### src/rtl/watch_time_keeper.sv
// ============================================================================
// Module   : watch_time_keeper
// Brief    : BCD time-of-day keeper with loadable time, prescaled seconds
//            and an optional 12 h mode (define WATCH_12H_EN).
// Revision : 1.0 - initial release
// ============================================================================
`default_nettype none

module watch_time_keeper #(
    parameter int TICKS_PER_SEC = 1000
) (
    input  logic       clk,
    input  logic       reset_n,
    input  logic       load,
    input  logic [3:0] set_h1,
    input  logic [3:0] set_h0,
    input  logic [3:0] set_m1,
    input  logic [3:0] set_m0,
    input  logic       run,
`ifdef WATCH_12H_EN
    input  logic       set_pm,
    output logic       pm,
`endif
    output logic [3:0] h1,
    output logic [3:0] h0,
    output logic [3:0] m1,
    output logic [3:0] m0,
    output logic [3:0] s1,
    output logic [3:0] s0,
    output logic       sec_tick,
    output logic       hour_pulse,
    output logic       load_err
);

    localparam logic [15:0] c_PRE_LAST = 16'(TICKS_PER_SEC - 1);

    typedef enum logic [1:0] {
        S_IDLE  = 2'd0,
        S_COUNT = 2'd1,
        S_TICK  = 2'd2
    } state_t;

    state_t      state_q, state_d;
    logic [15:0] pre_q, pre_d;
    logic [3:0]  h1_q, h0_q, m1_q, m0_q, s1_q, s0_q;
    logic [3:0]  h1_d, h0_d, m1_d, m0_d, s1_d, s0_d;
    logic        sec_tick_q, sec_tick_d;
    logic        hour_pulse_q, hour_pulse_d;
    logic        load_err_q, load_err_d;
`ifdef WATCH_12H_EN
    logic        pm_q, pm_d, inc_pm;
`endif

    logic [3:0]  inc_h1, inc_h0, inc_m1, inc_m0, inc_s1, inc_s0;
    logic        w_hour_roll, w_tc, w_legal, w_hours_ok;

    assign w_tc = run && (pre_q == c_PRE_LAST);

`ifdef WATCH_12H_EN
    assign w_hours_ok = ((set_h1 == 4'd0) && (set_h0 != 4'd0)) ||
                        ((set_h1 == 4'd1) && (set_h0 <= 4'd2));
`else
    assign w_hours_ok = (set_h1 < 4'd2) ||
                        ((set_h1 == 4'd2) && (set_h0 <= 4'd3));
`endif

    assign w_legal = w_hours_ok && (set_h0 <= 4'd9) &&
                     (set_m1 <= 4'd5) && (set_m0 <= 4'd9);

    // One-second increment of the current time, rippling carries upward.
    always_comb begin
        inc_h1      = h1_q;
        inc_h0      = h0_q;
        inc_m1      = m1_q;
        inc_m0      = m0_q;
        inc_s1      = s1_q;
        inc_s0      = s0_q;
        w_hour_roll = 1'b0;
`ifdef WATCH_12H_EN
        inc_pm      = pm_q;
`endif
        if (s0_q != 4'd9) begin
            inc_s0 = s0_q + 4'd1;
        end else begin
            inc_s0 = 4'd0;
            if (s1_q != 4'd5) begin
                inc_s1 = s1_q + 4'd1;
            end else begin
                inc_s1 = 4'd0;
                if (m0_q != 4'd9) begin
                    inc_m0 = m0_q + 4'd1;
                end else begin
                    inc_m0 = 4'd0;
                    if (m1_q != 4'd5) begin
                        inc_m1 = m1_q + 4'd1;
                    end else begin
                        inc_m1      = 4'd0;
                        w_hour_roll = 1'b1;
`ifdef WATCH_12H_EN
                        if ((h1_q == 4'd1) && (h0_q == 4'd2)) begin
                            inc_h1 = 4'd0;
                            inc_h0 = 4'd1;
                        end else if ((h1_q == 4'd1) && (h0_q == 4'd1)) begin
                            inc_h0 = 4'd2;
                            inc_pm = ~pm_q;
                        end else if (h0_q == 4'd9) begin
                            inc_h1 = 4'd1;
                            inc_h0 = 4'd0;
                        end else begin
                            inc_h0 = h0_q + 4'd1;
                        end
`else
                        if ((h1_q == 4'd2) && (h0_q == 4'd3)) begin
                            inc_h1 = 4'd0;
                            inc_h0 = 4'd0;
                        end else if (h0_q == 4'd9) begin
                            inc_h1 = h1_q + 4'd1;
                            inc_h0 = 4'd0;
                        end else begin
                            inc_h0 = h0_q + 4'd1;
                        end
`endif
                    end
                end
            end
        end
    end

    // Load beats the increment; an illegal load freezes time and prescaler.
    always_comb begin
        state_d      = state_q;
        pre_d        = pre_q;
        h1_d         = h1_q;
        h0_d         = h0_q;
        m1_d         = m1_q;
        m0_d         = m0_q;
        s1_d         = s1_q;
        s0_d         = s0_q;
        sec_tick_d   = 1'b0;
        hour_pulse_d = 1'b0;
        load_err_d   = 1'b0;
`ifdef WATCH_12H_EN
        pm_d         = pm_q;
`endif
        if (load && w_legal) begin
            h1_d    = set_h1;
            h0_d    = set_h0;
            m1_d    = set_m1;
            m0_d    = set_m0;
            s1_d    = 4'd0;
            s0_d    = 4'd0;
            pre_d   = 16'd0;
            state_d = run ? S_COUNT : S_IDLE;
`ifdef WATCH_12H_EN
            pm_d    = set_pm;
`endif
        end else if (load) begin
            load_err_d = 1'b1;
        end else begin
            if (run) begin
                pre_d = w_tc ? 16'd0 : pre_q + 16'd1;
            end
            if (w_tc) begin
                h1_d         = inc_h1;
                h0_d         = inc_h0;
                m1_d         = inc_m1;
                m0_d         = inc_m0;
                s1_d         = inc_s1;
                s0_d         = inc_s0;
                sec_tick_d   = 1'b1;
                hour_pulse_d = w_hour_roll;
`ifdef WATCH_12H_EN
                pm_d         = inc_pm;
`endif
            end
            case (state_q)
                S_IDLE:  state_d = run ? S_COUNT : S_IDLE;
                S_COUNT: state_d = w_tc ? S_TICK : (run ? S_COUNT : S_IDLE);
                S_TICK:  state_d = run ? S_COUNT : S_IDLE;
                default: state_d = S_IDLE;
            endcase
        end
    end

    always_ff @(posedge clk) begin
        if (!reset_n) begin
            state_q      <= S_IDLE;
            pre_q        <= 16'd0;
`ifdef WATCH_12H_EN
            h1_q         <= 4'd1;
            h0_q         <= 4'd2;
            pm_q         <= 1'b0;
`else
            h1_q         <= 4'd0;
            h0_q         <= 4'd0;
`endif
            m1_q         <= 4'd0;
            m0_q         <= 4'd0;
            s1_q         <= 4'd0;
            s0_q         <= 4'd0;
            sec_tick_q   <= 1'b0;
            hour_pulse_q <= 1'b0;
            load_err_q   <= 1'b0;
        end else begin
            state_q      <= state_d;
            pre_q        <= pre_d;
            h1_q         <= h1_d;
            h0_q         <= h0_d;
            m1_q         <= m1_d;
            m0_q         <= m0_d;
            s1_q         <= s1_d;
            s0_q         <= s0_d;
            sec_tick_q   <= sec_tick_d;
            hour_pulse_q <= hour_pulse_d;
            load_err_q   <= load_err_d;
`ifdef WATCH_12H_EN
            pm_q         <= pm_d;
`endif
        end
    end

    assign h1         = h1_q;
    assign h0         = h0_q;
    assign m1         = m1_q;
    assign m0         = m0_q;
    assign s1         = s1_q;
    assign s0         = s0_q;
    assign sec_tick   = sec_tick_q;
    assign hour_pulse = hour_pulse_q;
    assign load_err   = load_err_q;
`ifdef WATCH_12H_EN
    assign pm         = pm_q;
`endif

endmodule

`default_nettype wire

### config.mk
export PLATFORM = asap7
export DESIGN_NAME = watch_time_keeper
export DESIGN_NICKNAME = d
export VERILOG_FILES = /design/src/rtl/watch_time_keeper.sv
export SDC_FILE = /design/constraint.sdc
export NUM_CORES = 1
export LEC_CHECK = 0
export ABC_AREA = 1
export BUFFER_PORTS_ARGS = -buffer_cell BUFx2_ASAP7_75t_R
export CAP_MARGIN = 5
export CORE_MARGIN = 1
export CORE_UTILIZATION = 55
export CORNER = WC
export DETAILED_ROUTE_END_ITERATION = 6
export PLACE_DENSITY = 0.8
export SYNTH_ARGS = -nofsm -noshare
export SYNTH_HDL_FRONTEND = slang
export SYNTH_SLANG_ARGS = --single-unit
### constraint.sdc
# times in ps, capacitances in fF
create_clock -name clk -period 510 [get_ports clk]
set_clock_uncertainty 10 [all_clocks]
set_input_delay 25.5 -clock clk [delete_from_list [all_inputs] [get_ports clk]]
set_output_delay 25.5 -clock clk [all_outputs]
set_load 2 [all_outputs]
==> results.yml, run 1 <==
critical_path:
  cp.arrival_ps: 533
  ff2ff_setup_slack_ps: 25
  worstSetupPathType: "reg2reg"
  cp_slowest_cell: "DFFHQNx1"
  required_ps: 558
  r2r_start: "pre_q[3]"
  end_kind: "register"
  crit_path_start: "pre_q[3]"
  r2r_end: "m1[2]"
  r2r_cells: 9
  crit_chain: "INVx1, NOR2x1, NAND2x1, NOR3x1, NAND3x1, OAI21x1, BUFx3, AO21x1, AOI21x1"
  cp_max_fo: 19
  start_kind: "register"
  slowest_delay_ps: 106
sta:
  finalSetupViolations: 0
  min_period_over_period_pct: 95.1
  rsz0062_at_grt: "false"
  maxSlewHeadroom_pct: 49.7
  fin_setup_tns_ps: 0
  min_period_ps: 485
  finalMaxSlewViolations: 0
  worstMarginPinSlew_ps: 161
  hold_viol: 0
  timing.fmax_mhz: 2060
final_layout:
  final_cell_area_sq_um: 49.4
  area_growth_pct: 14.1
  finalNonFillerCells: 493
  nFillCells: 423
  multi_input_area_sq_um: 27.0
  n_antenna_cell: 0
  seqCellArea_sq_um: 12.5
  nets: 448
  layout-drive-gt1-share_pct: 26.1
clock_tree:
  path_clk_slew_ps: 64
  clk_latency_ps: 84
  ctsLongestPathBuffers: 2
  cts.sinks: 43
  cts_buffers: 5
  htree_levels: 2
  root_buffer: "BUFx2"
  cts_tree: "done"
min_path:
  whs_path_depth: 5
  hold_path_class: "in2reg"
  hold_start: "set_h0[1]"
  min_to: "h0[1]"
yosys:
  synth_top_cell_area_share_pct: 29.0
  synth.avg_cell_area_sq_um: 0.118
  synth.net_count: 386
  synthCells: 366
  synthTopCellsByArea: "DFFHQNx1 (29%), AOI21x1 (8.9%), NAND2x1 (7.7%), NOR2x1 (7.5%), AO21x1 (5.9%)"
  synth_comb_area_leader: "simple AND/OR/NAND/NOR gates"
  netlist_area_sq_um: 43.3
  yosysSeqAreaShare_pct: 29.0
  synth.distinct_cells: 27
  yosysWarnings: 1
  synth_xor_area_share_pct: 4.45
  ys_ff_latch: 43
  synthAdderAreaFrac_pct: 0
  synth-compound-area-share_pct: 21.1
  yosys.area_share.simple_pct: 36.9
  yosys.area.top_type: "DFFHQNx1"
die:
  dieArea_sq_um: 118
  initial_core_util_pct: 56.9
  coreArea_sq_um: 76.0
  die_h_microns: 10.9
  io_pins: 47
  rows: 32
  die_x_microns: 10.9
power_and_ir_drop:
  pwr_density_cell_mw_per_mm2: 2560
  irDropWorstVdd_mv: 1.01
  leakagePower_nw: 640
drt:
  dr_total_vias: 3150
  drt_iter0_markers: 35
  viasPerCell: 6.39
  first_pass_iters: 4
  ant_nets: 0
  drc: 0
  finalWirelength_microns: 771
  routedWlPerCell_microns: 1.56
global_route:
  grt_pass1_vias: 3036
  grt_max_degree: 20
  grtUsageTotal_pct: 8.16
  grt_pass1_wl_microns: 1290
  grt.overflow.total: 0
placement:
  dp_cells: 472
  dp_hpwl_microns: 619
  io_buffers: 46
  gp_congestion: 0.543
  postPlaceCellArea_sq_um: 47.9
run:
  cap_violations: 0
run_status:
  status: "completed"
==> Yosys cell counts <==
master,n
OR3x1,9
NAND2x2,2
XNOR2x2,5
AO21x1,29
NOR2x2,1
BUFx6f,1
INVx4,1
BUFx2,5
OR4x1,2
NOR3x1,5
BUFx12f,2
NAND3x1,15
AND3x1,27
INVx1,51
XOR2x2,7
OR2x2,1
AND2x2,13
NOR2x1,37
INVx2,6
NAND3x2,1
AND4x1,9
AOI211x1,2
DFFHQNx1,43
NAND2x1,38
AOI21x1,33
OAI21x1,17
OA21x2,4
==> per-layer routing <==
layer / GRT usage, % / part of all wire, % / routed length [microns]
M2: 18.2 / 40 / 307
M7: 0 / 0 / 0
M6: 0 / 0 / 0
M5: 3.09 / 4.3 / 33
M3: 16.4 / 49 / 380
M4: 1.97 / 6.4 / 49
==> stage by stage <==
step / power [mW] / util [%] / hold slack [ps] / setup slack [ps]
after floorplan: 0.0888 / - / 19.4 / 79.6
after global placement: 0.0923 / 62.9 / 60.4 / 51.2
after detailed placement: 0.0924 / 62.9 / 59.3 / 42.3
after CTS: 0.127 / 64.8 / 0.877 / 28.0
after global routing: 0.130 / 64.9 / 0.531 / 9.08
final: 0.127 / 64.9 / 2.12 / 25.2
==> worst max-delay path: cells and delay by family, from the launching register on <==
| family | cells | cell delay [ps] |
|---|---|---|
| compound gates | 3 | 94 |
| buf+inv | 2 | 96 |
| flops | 1 | 106 |
| simple gates | 4 | 147 |
==> flip-flops by register name, indices dropped and copies added, names as in the netlist <==
signal / count
h0: 4
s1: 4
load_err: 1
hour_pulse: 1
m1: 4
sec_tick: 1
h1: 4
pre_q: 16
s0: 4
m0: 4
==> area by class of cell <==
| cell class | count | area share [%] |
|---|---|---|
| inverter | 58 | 5.40 |
| timing repair buffer | 63 | 9.48 |
| clock buffer | 6 | 0.886 |
| multi-input combinational | 257 | 54.8 |
| sequential | 43 | 25.4 |
| clock inverter | 2 | 0.295 |
| tap | 64 | 3.78 |
==> report_power, final <==
group | switching [mW] | internal, mW | total [mW]
sequential | 0.000264 | 0.0783 | 0.0787
clock | 0.0254 | 0.0108 | 0.0362
combinational | 0.00670 | 0.00440 | 0.0116
==> worst max path at each step <==
| stage | slack [ps] | to | cells after the start |
|---|---|---|---|
| 2_1_floorplan | 80 | m0[3] | 8 |
| 3_3_place_gp | 51 | m1[3] | 9 |
| 3_5_place_dp | 42 | m1[3] | 8 |
| 4_1_cts | 28 | m1[3] | 9 |
| 5_1_grt | 9 | h0[0] | 9 |
| 6_report | 25 | m1[2] | 9 |
==> what timing repair did <==
item	CTS	global route
setup buffers	0	0
endpoints found under the hold margin	10	1
hold buffers	12	1
gates resized for setup	0	0
==> logic make-up after synthesis <==
logic type | count (synthesis)
xor gates and xnor gates | 12
AOI/OAI and AO/OA | 85
buffers and inverters | 66
DFF | 43
and+or+nand+nor | 160
==> placed cells by master, fill, tap and decap left out, drive strengths merged <==
master and instances:
XOR2 7, XNOR2 5, AND2 13, NOR3 5, NAND2 40, AND3 27, AOI211 2, OR4 2
NAND3 16, OR2 1, BUF 69, AND4 9, AOI21 33, OR3 9, AO21 29, DFFHQN 43
NOR2 38, INV 60, OA21 4, OAI21 17
(Power assumes the default switching activity.)
==> run 2, diff against run 1 <==
Settings changed: CORE_UTILIZATION 55 to 35, PLACE_DENSITY 0.8 to 0.57, SLEW_MARGIN set to 20.
Clock period 510 ps to 490 ps, I/O delays scaled along.
==> results.yml, run 2 (synthesis results as in run 1) <==
sta:
  hold_viol: 0
  fin_setup_tns_ps: 0
  min_period_ps: 467
  maxSlewHeadroom_pct: 43.8
  min_period_over_period_pct: 95.2
  finalSetupViolations: 0
  hold_ws_ps: 2.82
  worstMarginPinSlew_ps: 180
  timing.fmax_mhz: 2140
  rsz0062_at_grt: "false"
  finalMaxSlewViolations: 0
placement:
  gp_congestion: 0.521
  io_buffers: 46
  dp_cells: 495
  dp_hpwl_microns: 674
clock_tree:
  clk_latency_ps: 82
  root_buffer: "BUFx4"
  postCtsSetupRepairBufs: 0
  cts_tree: "done"
  path_clk_slew_ps: 39
  cts.sinks: 43
  cts_buffers: 5
  hold_buffers: 8
  cts_resized: 0
  htree_levels: 2
  ctsLongestPathBuffers: 2
final_layout:
  layout_common_cells: "BUFx2 (64), INVx1 (51), DFFHQNx1 (43), NAND2x1 (38), NOR2x1 (37)"
  nets: 450
  final_core_util_pct: 42.0
  n_antenna_cell: 0
  top_register: "pre_q"
  area_growth_pct: 16.0
  finalNonFillerCells: 510
  layout_commonest_cell: "BUFx2"
  layout-drive-gt1-share_pct: 26.3
  largest_register_ff_count: 16
drt:
  dr_wl_m3_microns: 392
  routedWlPerCell_microns: 1.60
  wl_m4_microns: 40
  ant_nets: 0
  drt_iter0_markers: 44
  finalWirelength_microns: 818
  viasPerCell: 6.11
  dr_total_vias: 3114
  drc: 0
  m2Wirelength_microns: 361
  first_pass_iters: 3
die:
  coreArea_sq_um: 120
  die_x_microns: 13.1
  dieArea_sq_um: 172
  die_h_microns: 13.1
  rows: 40
  initial_core_util_pct: 36.2
  io_pins: 47
power_and_ir_drop:
  leakagePower_nw: 653
  irDropWorstVdd_mv: 1.09
  pwr_density_cell_mw_per_mm2: 2860
critical_path:
  worstSetupPathType: "reg2reg"
  required_ps: 542
  end_kind: "register"
  cp.arrival_ps: 518
  start_kind: "register"
  cp_max_fo: 19
min_path:
  hold_path_class: "in2reg"
run_status:
  status: "completed"
global_route:
  grt_pass1_vias: 3061
  grtUsageTotal_pct: 5.84
  grt_pass1_wl_microns: 1360
  grt.overflow.total: 0
  grt_max_degree: 20
run:
  cap_violations: 0
[run 2: metal layers]
| layer | share of wire, % | global-route usage, % |
|---|---|---|
| M2 | 44 | 13.6 |
| M3 | 48 | 11.5 |
| M4 | 4.9 | 1.60 |
| M5 | 2.9 | 1.65 |
| M6 | 0 | 0 |
| M7 | 0 | 0 |
[run 2: worst max-delay path, stage by stage (launching register included)]
cell	delay, ps
DFFHQNx1	98
INVx1	31
NOR2x1	28
NAND2x1	39
NOR3x1	36
NAND3x1	46
OAI21x1	23
BUFx5	59
AO21x1	48
AOI21x1	18
[run 2: area by class of cell]
cell class              instances  area, sq um
multi-input cells             257         27.0
flip-flops and latches         43         12.5
clock buffers                   7        0.831
inverters                      58         2.67
repair buffers                 65         4.78
fillers                       660         69.4
well taps                      80         2.33
[run 2: final timing paths]
check	start	end	slack (ps)	depth (start not counted)
hold / removal	set_m1[0]	m1[0]	3	5
hold reg to reg	pre_q[9]	pre_q[9]	71	1
setup / recovery	pre_q[3]	m1[1]	23	9
setup reg to reg	pre_q[3]	m1[1]	23	9
[run 2: where the power goes]
| group | leakage (nW) | internal, mW | switching [mW] |
|---|---|---|---|
| sequential | 108 | 0.0817 | 0.000270 |
| clock | 14.4 | 0.0240 | 0.0256 |
| combinational | 530 | 0.00439 | 0.00694 |
| total | 653 | 0.110 | 0.0328 |
[run 2: stage by stage]
| stage | cell area, sq um | power, mW | setup WS [ps] |
|---|---|---|---|
| after floorplan | 43.3 | 0.0924 | 59.6 |
| after global placement | 48.8 | 0.0966 | 42.2 |
| after detailed placement | 48.8 | 0.0965 | 34.2 |
| after CTS | 50.2 | 0.145 | 25.5 |
| after global routing | 50.2 | 0.148 | 5.88 |
| final | 50.2 | 0.144 | 23.5 |
==> run 3, diff against run 2 <==
Clock period 490 ps to 510 ps, I/O delays scaled along.
==> results.yml, run 3 (synthesis results as in run 1) <==
run_status:
  status: "completed"
final_layout:
  layout-drive-gt1-share_pct: 25.4
  area_growth_pct: 14.9
  layout_common_cells: "BUFx2 (59), INVx1 (51), DFFHQNx1 (43), NAND2x1 (38), NOR2x1 (37)"
  final_core_util_pct: 41.6
  nets: 446
  finalNonFillerCells: 505
  layout_commonest_cell: "BUFx2"
  top_register: "pre_q"
  final_cell_area_sq_um: 49.7
  nFillCells: 614
  largest_register_ff_count: 16
  multi_input_area_sq_um: 27.0
  n_antenna_cell: 0
  seqCellArea_sq_um: 12.5
drt:
  finalWirelength_microns: 804
  routed.top_layer: "M5"
  dr_total_vias: 3130
  routedWlPerCell_microns: 1.59
  wl_m4_microns: 54
  ant_nets: 0
  drt_iter0_markers: 40
  first_pass_iters: 2
  m2Wirelength_microns: 351
  drc: 0
  dr_wl_m3_microns: 370
  viasPerCell: 6.20
clock_tree:
  root_buffer: "BUFx4"
  path_clk_slew_ps: 36
  cts.sinks: 43
  cts_buffers: 5
  hold_buffers: 8
  ctsLongestPathBuffers: 2
  postCtsSetupRepairBufs: 0
  cts_tree: "done"
  cts_resized: 0
  clk_latency_ps: 81
  htree_levels: 2
placement:
  io_buffers: 46
  place_ws_ps: 49.9
  dp_cells: 491
  dp_hpwl_microns: 654
  postPlaceCellArea_sq_um: 48.6
  gp_congestion: 0.523
critical_path:
  slowest_delay_ps: 100
  start_kind: "register"
  cp.arrival_ps: 517
  crit_chain: "INVx1, NOR2x1, NAND2x1, NOR3x1, NAND3x1, OAI21x1, BUFx5, AO21x1, AOI21x1"
  end_kind: "register"
  required_ps: 562
  r2r_start: "pre_q[3]"
  ff2ff_setup_slack_ps: 45
  cp_slowest_cell: "DFFHQNx1"
  crit_path_start: "pre_q[3]"
  r2r_cells: 9
  r2r_end: "m1[1]"
  cp_max_fo: 19
  endpoint: "m1[1]"
  worstSetupPathType: "reg2reg"
sta:
  finalMaxSlewViolations: 0
  maxSlewHeadroom_pct: 58.4
  min_period_over_period_pct: 91.1
  fin_ws_ps: 45.3
  hold_viol: 0
  finalSetupViolations: 0
  timing.fmax_mhz: 2150
  fin_setup_tns_ps: 0
  min_period_ps: 465
  rsz0062_at_grt: "false"
  worstMarginPinSlew_ps: 133
die:
  die_h_microns: 13.1
  rows: 40
  die_x_microns: 13.1
  dieArea_sq_um: 172
  initial_core_util_pct: 36.2
  io_pins: 47
  coreArea_sq_um: 120
global_route:
  grt_pass1_wl_microns: 1360
  grt_max_degree: 20
  grtUsageTotal_pct: 5.86
  grt.overflow.total: 0
  grt_pass1_vias: 3023
power_and_ir_drop:
  p_switching_uw: 30.6
  p_seq_share_pct: 60.9
  comb_power_share_pct: 8.9
  irDropWorstVdd_mv: 1.16
  pwr_density_cell_mw_per_mm2: 2610
  p_sw_share_pct: 23.6
  p_clk_share_pct: 30.2
  leakagePower_nw: 641
  p_int_uw: 98.4
min_path:
  hold_path_class: "in2reg"
run:
  cap_violations: 0
[run 3: cell count changes in the layout (fill, tap and decap cells not counted), sizes merged]
cell / previous run / this run
BUF: 72 / 67
[run 3: routing by layer]
metal / vias up / GRT usage, %
M5: 0 / 1.82
M3: 123 / 11.3
M1: 1314 / -
M6: 0 / 0
M7: - / 0
M2: 1668 / 13.6
M4: 25 / 1.94
[run 3: layout make-up]
| type | instances | share of cell area [%] |
|---|---|---|
| Multi-Input combinational cell | 257 | 54.4 |
| Sequential cell | 43 | 25.2 |
| Timing Repair Buffer | 61 | 9.20 |
| Inverter | 58 | 5.36 |
| Tap cell | 80 | 4.69 |
| Clock buffer | 6 | 1.17 |
[run 3: worst max-delay path, delay by kind of cell, from the launching register on]
kind,cells,cell delay (ps)
AOI/OAI and AO/OA,3,87
and+or+nand+nor,4,149
buffers and inverters,2,94
DFF,1,100
[run 3: stage by stage]
stage | total power, mW | hold WS, ps
2_1_floorplan | 0.0888 | 19.4
3_3_place_gp | 0.0926 | 57.4
3_5_place_dp | 0.0930 | 58.3
4_1_cts | 0.131 | 3.83
5_1_grt | 0.134 | 3.08
6_report | 0.130 | 6.05
[run 3: power by group through the flow]
stage                     sequential (mW)  clock, mW  combinational, mW
after floorplan                    0.0821          0            0.00666
after global placement             0.0821          0             0.0104
after detailed placement           0.0821          0             0.0108
after CTS                          0.0789     0.0401             0.0117
after global routing               0.0788     0.0430             0.0122
final                              0.0789     0.0391             0.0116
[run 3: worst min-delay path by stage]
stage,endpoint,from,slack [ps],cells after the start
3_5_place_dp,load_err,reset_n,58,2
5_1_grt,m1[0],set_m1[0],3,5
6_report,m1[0],set_m1[0],6,5
4_1_cts,m1[0],set_m1[0],4,5
2_1_floorplan,sec_tick,reset_n,19,1
3_3_place_gp,load_err,reset_n,57,2
